<file path="src/rtl/p2s_serializer.sv">
// p2s_serializer: parallel-to-serial shifter for 74HC595-style LED chains.
// Define P2S_LATCH_PULSE_EN to add the sr_latch strobe (LATCH state).
module p2s_serializer #(
    parameter int DATA_W    = 16,
    parameter int CLK_DIV   = 2,
    parameter bit LSB_FIRST = 1'b0
) (
    input  logic              clk,
    input  logic              rst_n,
    input  logic              start,
    input  logic [DATA_W-1:0] par_in,
    output logic              ser_out,
    output logic              sclk,
    output logic              sr_latch,
    output logic              busy,
    output logic              done
);

    localparam int DIV_W = $clog2(CLK_DIV) + 1;
    localparam int BC_W  = $clog2(DATA_W) + 1;
    localparam logic [DIV_W-1:0] DIV_LAST = DIV_W'(CLK_DIV - 1);

`ifdef P2S_LATCH_PULSE_EN
    typedef enum logic [1:0] {IDLE, SHIFT, LATCH} state_t;
`else
    typedef enum logic [1:0] {IDLE, SHIFT} state_t;
`endif

    state_t            state_q, state_d;
    logic [DATA_W-1:0] sh_q, sh_d, sh_nxt;
    logic [DIV_W-1:0]  div_q, div_d;
    logic [BC_W-1:0]   bit_q, bit_d;
    logic              ser_q, ser_d;
    logic              sclk_q, sclk_d;
    logic              busy_q, busy_d;
    logic              done_q, done_d;
`ifdef P2S_LATCH_PULSE_EN
    logic              lat_q, lat_d;
`endif

    function automatic logic head(input logic [DATA_W-1:0] w);
        return LSB_FIRST ? w[0] : w[DATA_W-1];
    endfunction

    assign sh_nxt = LSB_FIRST ? (sh_q >> 1) : (sh_q << 1);

    always_comb begin
        state_d = state_q;
        sh_d    = sh_q;
        div_d   = div_q;
        bit_d   = bit_q;
        ser_d   = ser_q;
        sclk_d  = sclk_q;
        busy_d  = busy_q;
        done_d  = 1'b0;
`ifdef P2S_LATCH_PULSE_EN
        lat_d   = lat_q;
`endif
        unique case (state_q)
            IDLE: begin
                ser_d  = 1'b0;
                sclk_d = 1'b0;
                busy_d = 1'b0;
                if (start) begin
                    state_d = SHIFT;
                    sh_d    = par_in;
                    bit_d   = BC_W'(DATA_W);
                    div_d   = '0;
                    busy_d  = 1'b1;
                    ser_d   = head(par_in);
                end
            end
            SHIFT: begin
                if (div_q != DIV_LAST) begin
                    div_d = div_q + DIV_W'(1);
                end else if (!sclk_q) begin
                    div_d  = '0;
                    sclk_d = 1'b1;
                end else begin
                    // end of high phase: advance to the next bit
                    div_d  = '0;
                    sclk_d = 1'b0;
                    sh_d   = sh_nxt;
                    bit_d  = bit_q - BC_W'(1);
                    if (bit_q == BC_W'(1)) begin
                        ser_d = 1'b0;
`ifdef P2S_LATCH_PULSE_EN
                        state_d = LATCH;
                        lat_d   = 1'b1;
`else
                        state_d = IDLE;
                        busy_d  = 1'b0;
                        done_d  = 1'b1;
`endif
                    end else begin
                        ser_d = head(sh_nxt);
                    end
                end
            end
`ifdef P2S_LATCH_PULSE_EN
            LATCH: begin
                if (div_q != DIV_LAST) begin
                    div_d = div_q + DIV_W'(1);
                end else begin
                    div_d   = '0;
                    lat_d   = 1'b0;
                    busy_d  = 1'b0;
                    done_d  = 1'b1;
                    state_d = IDLE;
                end
            end
`endif
            default: state_d = IDLE;
        endcase
    end

    always_ff @(posedge clk or negedge rst_n) begin
        if (!rst_n) begin
            state_q <= IDLE;
            sh_q    <= '0;
            div_q   <= '0;
            bit_q   <= '0;
            ser_q   <= 1'b0;
            sclk_q  <= 1'b0;
            busy_q  <= 1'b0;
            done_q  <= 1'b0;
`ifdef P2S_LATCH_PULSE_EN
            lat_q   <= 1'b0;
`endif
        end else begin
            state_q <= state_d;
            sh_q    <= sh_d;
            div_q   <= div_d;
            bit_q   <= bit_d;
            ser_q   <= ser_d;
            sclk_q  <= sclk_d;
            busy_q  <= busy_d;
            done_q  <= done_d;
`ifdef P2S_LATCH_PULSE_EN
            lat_q   <= lat_d;
`endif
        end
    end

    assign ser_out = ser_q;
    assign sclk    = sclk_q;
    assign busy    = busy_q;
    assign done    = done_q;
`ifdef P2S_LATCH_PULSE_EN
    assign sr_latch = lat_q;
`else
    assign sr_latch = 1'b0;
`endif

endmodule

</file>
<file path="config.mk">
export PLATFORM = ihp-sg13g2
export DESIGN_NAME = p2s_serializer
export DESIGN_NICKNAME = d
export VERILOG_FILES = /design/src/rtl/p2s_serializer.sv
export SDC_FILE = /design/constraint.sdc
export NUM_CORES = 1
export LEC_CHECK = 0
export BUFFER_PORTS_ARGS = -buffer_cell sg13g2_buf_2
export CELL_PAD_IN_SITES_DETAIL_PLACEMENT = 0
export CELL_PAD_IN_SITES_GLOBAL_PLACEMENT = 1
export CORE_AREA = 20 20 98 101
export DETAILED_ROUTE_END_ITERATION = 6
export DIE_AREA = 0 0 118 121
export PLACE_DENSITY_LB_ADDON = 0.05
export SETUP_SLACK_MARGIN = 0.4
export SLEW_MARGIN = 20
export SYNTH_ARGS = -nofsm -noshare
export SYNTH_HDL_FRONTEND = slang
export SYNTH_SLANG_ARGS = --single-unit
</file>
<file path="constraint.sdc">
create_clock -name clk -period 0.86 [get_ports clk]
set_input_delay 0.043 -clock clk [delete_from_list [all_inputs] [get_ports clk]]
set_output_delay 0.043 -clock clk [all_outputs]
set_load 0.005 [all_outputs]
</file>
Word-level counts from Yosys, hierarchy flattened:

Cells that the tools add are included.
W data, S select, Z words.

* bits in registers: 28
* input bits: 19
* output and inout bits: 5

* add/sub/neg operators: 2
* equality and inequality tests: 7
* mux-type cells: 33
* reductions and logical operators: 8

Operators by type and width (count)
* $mux W15: 3
* $pmux W15 S2: 1
* $mux W5: 3
* $mux W1: 14
* $mux W2: 6
* $reduce_and A4 Y1: 3
* $pmux W5 S2: 1
* $ne A2 B2 Y1 const B: 4
* $pmux W2 S2: 2
* $pmux W1 S2: 3
* $eq A5 B1 Y1 const B: 1
* $sub A5 B1 Y5 const B: 1
* $reduce_and A2 Y1: 2
* $reduce_and A3 Y1: 1
* $add A2 B1 Y2 const B: 1
* $eq A2 B1 Y1 const B: 1
* $logic_not A2 Y1: 1
* $ne A2 B1 Y1 const B: 1
* $reduce_bool A2 Y1: 1

Logic depth before layout (Yosys ltp):

Gate-level depths: netlist of run 1.

* depth in word-level cells: 5
* mapped depth: 7

Worst setup path after synthesis of run 1:

No wires, ideal clock.

* path type: register to register
* start: reg sclk_q, in the netlist sclk
* end: reg bit_q[0]
* library setup time: 0.119 ns
* arrival time: 0.793 ns
* data required time: 0.741 ns
* path slack: -0.052 ns
* cell stages (with the launch flop): 7
* path through: dfrbpq_1 > nand3b_1 > buf_4 > mux2_2 > buf_8 > buf_16 > a21o_1

* word-level cells in the longest chain between the ends: 2

Ends and longest elaborated chain
* from (decl): RTL line 34 `logic sclk_q, sclk_d;`
* from (signal assigned): RTL line 136 `sclk_q <= sclk_d;`
* $ne A2 B2 Y1 (no source line)
* $reduce_and A4 Y1 (no source line)
* to (signal assigned): RTL line 134 `bit_q <= bit_d;`
* to (decl): RTL line 32 `logic [BC_W-1:0] bit_q, bit_d;`

Every way passes these cells.
A chain may end at the register's enable or synchronous reset.

Final worst setup path of run 1:

* start: reg div_q[0]
* end: reg bit_q[1]

* word-level cells in the longest chain between the ends: 3

Ends and longest elaborated chain
* from (decl): RTL line 31 `logic [DIV_W-1:0] div_q, div_d;`
* from (signal assigned): RTL line 133 `div_q <= div_d;`
* $ne A2 B1 Y1: RTL line 74 `if (div_q != DIV_LAST) begin`
* $ne A2 B2 Y1 (no source line)
* $reduce_and A4 Y1 (no source line)

Every way passes these cells.

==> results of run 1 <==
==> worst max path at each step <==
| stage | depth (start not counted) | to | start |
|---|---|---|---|
| 2_1_floorplan | 6 | bit_q[0] | div_q[0] |
| 3_3_place_gp | 5 | sh_q[1] | div_q[0] |
| 3_5_place_dp | 4 | sh_q[10] | div_q[0] |
| 4_1_cts | 4 | sh_q[6] | div_q[1] |
| 5_1_grt | 4 | sh_q[5] | div_q[1] |
| 6_report | 5 | bit_q[1] | div_q[0] |
==> cells in the mapped netlist (all sizes together), types with 4 or more instances <==
library cell	instances	area [um^2]
a21oi	12	108.9
a22oi	4	43.39
and2	12	108.9
buf	9	159.7
dfrbpq	27	1323
nand2	23	166.9
nor2	5	39.92
nor3	5	45.36
o21ai	14	127.0
==> area by class of cell <==
| type | instances | area (um^2) | share of cell area |
|---|---|---|---|
| clock inverters | 1 | 5.443 | 0.001792 |
| flip-flops and latches | 27 | 1332 | 0.4385 |
| multi-input cells | 92 | 923.5 | 0.3041 |
| repair buffers | 64 | 658.6 | 0.2168 |
| inverters | 2 | 23.59 | 0.007766 |
| clock buffers | 7 | 87.09 | 0.02867 |
| tie cells | 1 | 7.258 | 0.002389 |
==> report_power, final <==
group          internal [mW]  switching, mW
Sequential              2.36          0.183
Clock                  0.245          0.270
Combinational          0.946          0.817
==> kinds of logic after synthesis <==
logic type / count (synthesis) / synth area share
multiplexers: 1 / 0.008508
flip-flops: 27 / 0.5638
other: 1 / 0.003094
AO/OA/AOI/OAI: 34 / 0.1422
XOR/XNOR: 1 / 0.006188
AND/OR/NAND/NOR: 56 / 0.2034
buffers and inverters: 11 / 0.07270
==> per-layer routing <==
layer,track usage,share of wire
Metal4,0,0.013
Metal3,0.07456,0.43
Metal2,0.1177,0.56
Metal5,0,0
==> repair_timing <==
action	4_1_cts	5_1_grt
cloned	0	0
endpoints found under the hold margin	0	0
gates resized for setup	24	1
setup endpoints to repair	31	31
pin swaps	16	2
setup buffers	12	3
==> worst max-delay path, stage by stage (launching register included) <==
cell      delay, ns
dfrbpq_2       0.20
nand3b_1       0.15
buf_1          0.11
nor3_2         0.12
nor2b_2        0.15
nand2b_1       0.07
==> flip-flops by register name, summed over array words and instances, names as in the netlist <==
register,count
busy,1
ser_out,1
sclk,1
sh_q,15
state_q,1
div_q,2
done,1
bit_q,5
==> stage by stage <==
| step | hold WS (ns) | util | worst slack (ns) | TNS [ns] | instances |
|---|---|---|---|---|---|
| 2_1_floorplan | 0.1400 | - | -0.02758 | -0.1665 | 131 |
| 3_3_place_gp | 0.2327 | 0.4531 | -0.01800 | -0.09159 | 171 |
| 3_5_place_dp | 0.2335 | 0.4531 | -0.02921 | -0.2800 | 171 |
| 4_1_cts | 0.02822 | 0.5093 | -0.02438 | -0.1898 | 191 |
| 5_1_grt | 0.02795 | 0.5167 | -0.1019 | -1.581 | 194 |
| 6_report | 0.03781 | 0.5167 | -0.06112 | -0.6191 | 194 |
==> flow_summary.toml, run 1 <==
[run_status]
status = "finished with violations"
violations = "setup timing"

[yosys]
yosys_warnings = 1
synth_top_flop_cell = "dfrbpq_1"
synth_nets = 150
synth_seq_area_share = 0.5638
ys_seq_elements = 27
netlist-cell-type-count = 27
syn_area_mm2 = 0.002346
synthCells = 131
synth_area_per_cell_um2 = 17.91

[sta]
rsz0062_at_grt = "true"
timing.final.crit_period_ns = 0.9211
fin_crit_sh = 1.071
clock_skew_ns = 0.003898
maxSlewViolCount = 0
max_freq_mhz = 1086
finalSetupViolations = 19
drv_fanout = 0
worst_slack_ns = -0.06112
timing.slew.headroom = 0.9359
final-hold-violation-count = 0
tightest_slew_ns = 0.1606

[route]
vias_per_cell = 5.706
wl_metal2_um = 2529
wl_metal4_um = 59
vias = 1107
drt_first_iter_violations = 34
ant_nets = 0
metal3_length_um = 1967
drc = 0
routed_wl_um = 4556
wl_per_cell_um = 23.48
first_pass_iters = 4

[setup_path]
critPathRequiredTime_ns = 0.94
endpoint_kind = "flip-flop"
path_class = "flip-flop to flip-flop"
ff2ff_path_depth = 5
ff2ff_setup_slack_ns = -0.06
worstPathArrival_ns = 1.00
cp_max_fo = 3
r2r-end = "bit_q[1]"
rr_startpoint = "div_q[0]"
worst_setup_path_start_kind = "flip-flop"

[placed_design]
place_area_mm2 = 0.002664
gp_congestion = 0.4870
dp.final_hpwl_um = 3184
port_buffers = 22

[grt]
first_global_vias = 1200
gr-usage-all-layers = 0.04655
grt_first_pass_wirelength_um = 7264
antenna_found_initial = 0
grt_overflow = 0
grt_max_degree = 9

[power]
powerDensity_mw_per_mm2 = 1587
leakagePower_nw = 191.9
vdd.ir_drop.worst_mv = 10.50
fin_total_pwr_mw = 4.820

[clock_tree]
cts_tree = "done"
htree_levels = 2
cts_buffer_depth = 2
clock_latency_ns = 0.19
root_buffer = "buf_4"
path_clk_slew_ns = 0.05
cts_buffers = 5
holdBufCountCts = 0
cts_num_sinks = 27

[floorplan]
start_util = 0.3991
taps = 0
ios = 24
die_area_mm2 = 0.01428
dieWidth_um = 118
die_h_um = 121
placementRows = 20
core_mm2 = 0.005879

[finish]
syn_to_final_growth_pct = 29.47
num-fill-cells = 363
final_nets = 212
postLayoutCellArea_mm2 = 0.003037
final_common_cell = "buf_2"
antenna_cells = 0
drive_gt1_frac = 0.3505
layout_common_cells = "33 x buf_2, 25 x buf_1, 22 x dfrbpq_1, 21 x nand2_1, 14 x o21ai_1"

[min_path]
min_to = "sh_q[14]"
hold_path.class = "input pin to flip-flop"
hp-start = "par_in[14]"
holdPathStages = 3

[run]
maxCapViolations = 0
No activity file was read; power rests on OpenSTA's default activity.
==> run 2, diff against run 1 <==
--- a/config.mk
+++ b/config.mk
@@ -10,5 +10,6 @@
 export CELL_PAD_IN_SITES_GLOBAL_PLACEMENT = 1
-export CORE_AREA = 20 20 98 101
+export CORE_AREA = 20 20 97 100
+export CTS_BUF_LIST = sg13g2_buf_4 sg13g2_buf_8
 export DETAILED_ROUTE_END_ITERATION = 6
-export DIE_AREA = 0 0 118 121
+export DIE_AREA = 0 0 117 120
 export PLACE_DENSITY_LB_ADDON = 0.05
==> constraint.sdc (replaced) <==
create_clock -name clk -period 0.86 [get_ports clk]
set_input_delay 0.086 -clock clk [delete_from_list [all_inputs] [get_ports clk]]
set_output_delay 0.086 -clock clk [all_outputs]
set_load 0.01 [all_outputs]
==> run 2 against run 1 <==
  * The run still ends with setup timing unresolved
  * Die area fell by 1.7%
  * Design area grew 1.8%
  * Combinational power increased by 13%
  * Final cell count rose by 1.0%
  * Non-clock buffer count grew 2
  * Flip-flop and latch count unchanged
  * Largest cell class unchanged
  * Highest routed layer unchanged
==> flow_summary.toml, run 2 (synthesis gave the netlist of run 1 again) <==
[sta]
timing.slew.headroom = 0.9166
fin_crit_sh = 1.021
maxSlewViolCount = 0
final-hold-violation-count = 0
finalSetupViolations = 6
worst_slack_ns = -0.01833
drv_fanout = 0
clock_skew_ns = 0.005906
tightest_slew_ns = 0.2090
rsz0062_at_grt = "true"
max_freq_mhz = 1139
timing.final.crit_period_ns = 0.8783

[power]
sw_frac_of_total = 0.2622
power_frac_seq = 0.504
comb_power_share = 0.396
clkPwrFrac = 0.099
powerDensity_mw_per_mm2 = 1620
p_int_mw = 3.695
p_sw_mw = 1.313
fin_total_pwr_mw = 5.009
vdd.ir_drop.worst_mv = 17.30
leakagePower_nw = 187.1

[setup_path]
cp_max_fo = 8
critPathRequiredTime_ns = 0.93
worst_setup_path_start_kind = "flip-flop"
max_stage_delay_ns = 0.25
worstPathArrival_ns = 0.95
path_class = "flip-flop to flip-flop"
crit_chain = "nand3b_1 > mux2_2 > buf_8 > o21ai_1"
endpoint_kind = "flip-flop"
slowest_stage = "mux2_2"

[grt]
gr-usage-all-layers = 0.04678
first_global_vias = 1184
grt_overflow = 0
grt_first_pass_wirelength_um = 7106
grt_max_degree = 9
antenna_found_initial = 0

[route]
wl_per_cell_um = 22.50
first_pass_iters = 3
drc = 0
routed_wl_um = 4410
vias = 1071
ant_nets = 0
drt_first_iter_violations = 50
vias_per_cell = 5.464

[finish]
seq_area_mm2 = 0.001332
postLayoutCellArea_mm2 = 0.003092
drive_gt1_frac = 0.3418
final_common_cell = "buf_1"
regMostFlops = "sh_q"
layout.core_utilization = 0.5325
antenna_cells = 0
syn_to_final_growth_pct = 31.79
final_cells = 196
final_nets = 214
multi_input_area_um2 = 927.2
largest_reg_flops = 15
reg_top3 = "sh_q: 15 flops, bit_q: 5 flops, div_q: 2 flops"
num-fill-cells = 340
layout_common_cells = "29 x buf_1, 27 x buf_2, 22 x dfrbpq_1, 16 x nand2_1, 14 x o21ai_1"

[clock_tree]
clock_latency_ns = 0.20
path_clk_slew_ns = 0.05
holdBufCountCts = 0
cts_tree = "done"
cts_buffer_depth = 2
cts_num_sinks = 27
cts_buffers = 5
htree_levels = 2
root_buffer = "buf_4"

[min_path]
hold_path.class = "input pin to flip-flop"

[floorplan]
placementRows = 20
taps = 0
core_mm2 = 0.005806
die_area_mm2 = 0.01404
ios = 24
die_h_um = 120
start_util = 0.4041
dieWidth_um = 117

[placed_design]
port_buffers = 22
gp_congestion = 0.4827
dp.final_hpwl_um = 3187
post-place-ws_ns = -0.06761
place_area_mm2 = 0.002616
dp_cells = 170

[run]
maxCapViolations = 0

[run_status]
violations = "setup timing"
status = "finished with violations"
[run 2: cell type report]
cell class | instances | share of cell area
Timing Repair Buffer | 66 | 0.2306
Sequential cell | 27 | 0.4308
Multi-Input combinational cell | 92 | 0.2999
Clock inverter | 3 | 0.005282
Tie cell | 1 | 0.002347
Clock buffer | 5 | 0.02347
Inverter | 2 | 0.007629
[run 2: what timing repair did]
action	CTS	global route
setup buffers	14	4
gates resized for setup	29	9
gates cloned	0	0
setup endpoints to repair	31	31
pin swaps	20	12
[run 2: power by group through the flow]
stage	clock, mW	sequential (mW)	combinational, mW
4_1_cts	0.514	2.53	1.83
3_3_place_gp	0	2.54	1.29
5_1_grt	0.560	2.56	2.18
6_report	0.498	2.53	1.99
3_5_place_dp	0	2.55	1.31
2_1_floorplan	0	2.52	1.26
[run 2: worst paths after layout]
path	startpoint	endpoint	slack (ns)	cells past startpoint
max in group asynchronous	rst_n	sh_q[10]	0.46	2
min reg2reg	sh_q[10]	sh_q[10]	0.29	2
max	div_q[1]	sh_q[5]	-0.02	4
min in group asynchronous	rst_n	bit_q[4]	0.12	1
max reg2reg	div_q[1]	sh_q[5]	-0.02	4
min	par_in[2]	sh_q[2]	0.07	3
[run 2: per-stage QoR]
step                      setup TNS [ns]  hold WS, ns
after detailed placement         -0.8203       0.2756
after global placement           -0.5847       0.2709
after CTS                    -0.00001343      0.06144
after global routing              -1.242      0.05790
final                           -0.03501      0.06833
after floorplan                  -0.3414       0.1830
[run 2: worst max-delay path, delay by kind of cell (launching register included)]
kind / cells / cell delay, ns
muxes: 1 / 0.25
DFF: 1 / 0.18
and+or+nand+nor: 1 / 0.12
buffers and inverters: 1 / 0.12
AOI/OAI and AO/OA: 1 / 0.09
[run 2: metal layers]
metal   up-vias  track usage  routed length [um]
Metal3        4      0.07336                1954
Metal4        0            0                  27
Metal5        -            0                   0
Metal1      597            -                   -
Metal2      470       0.1205                2428
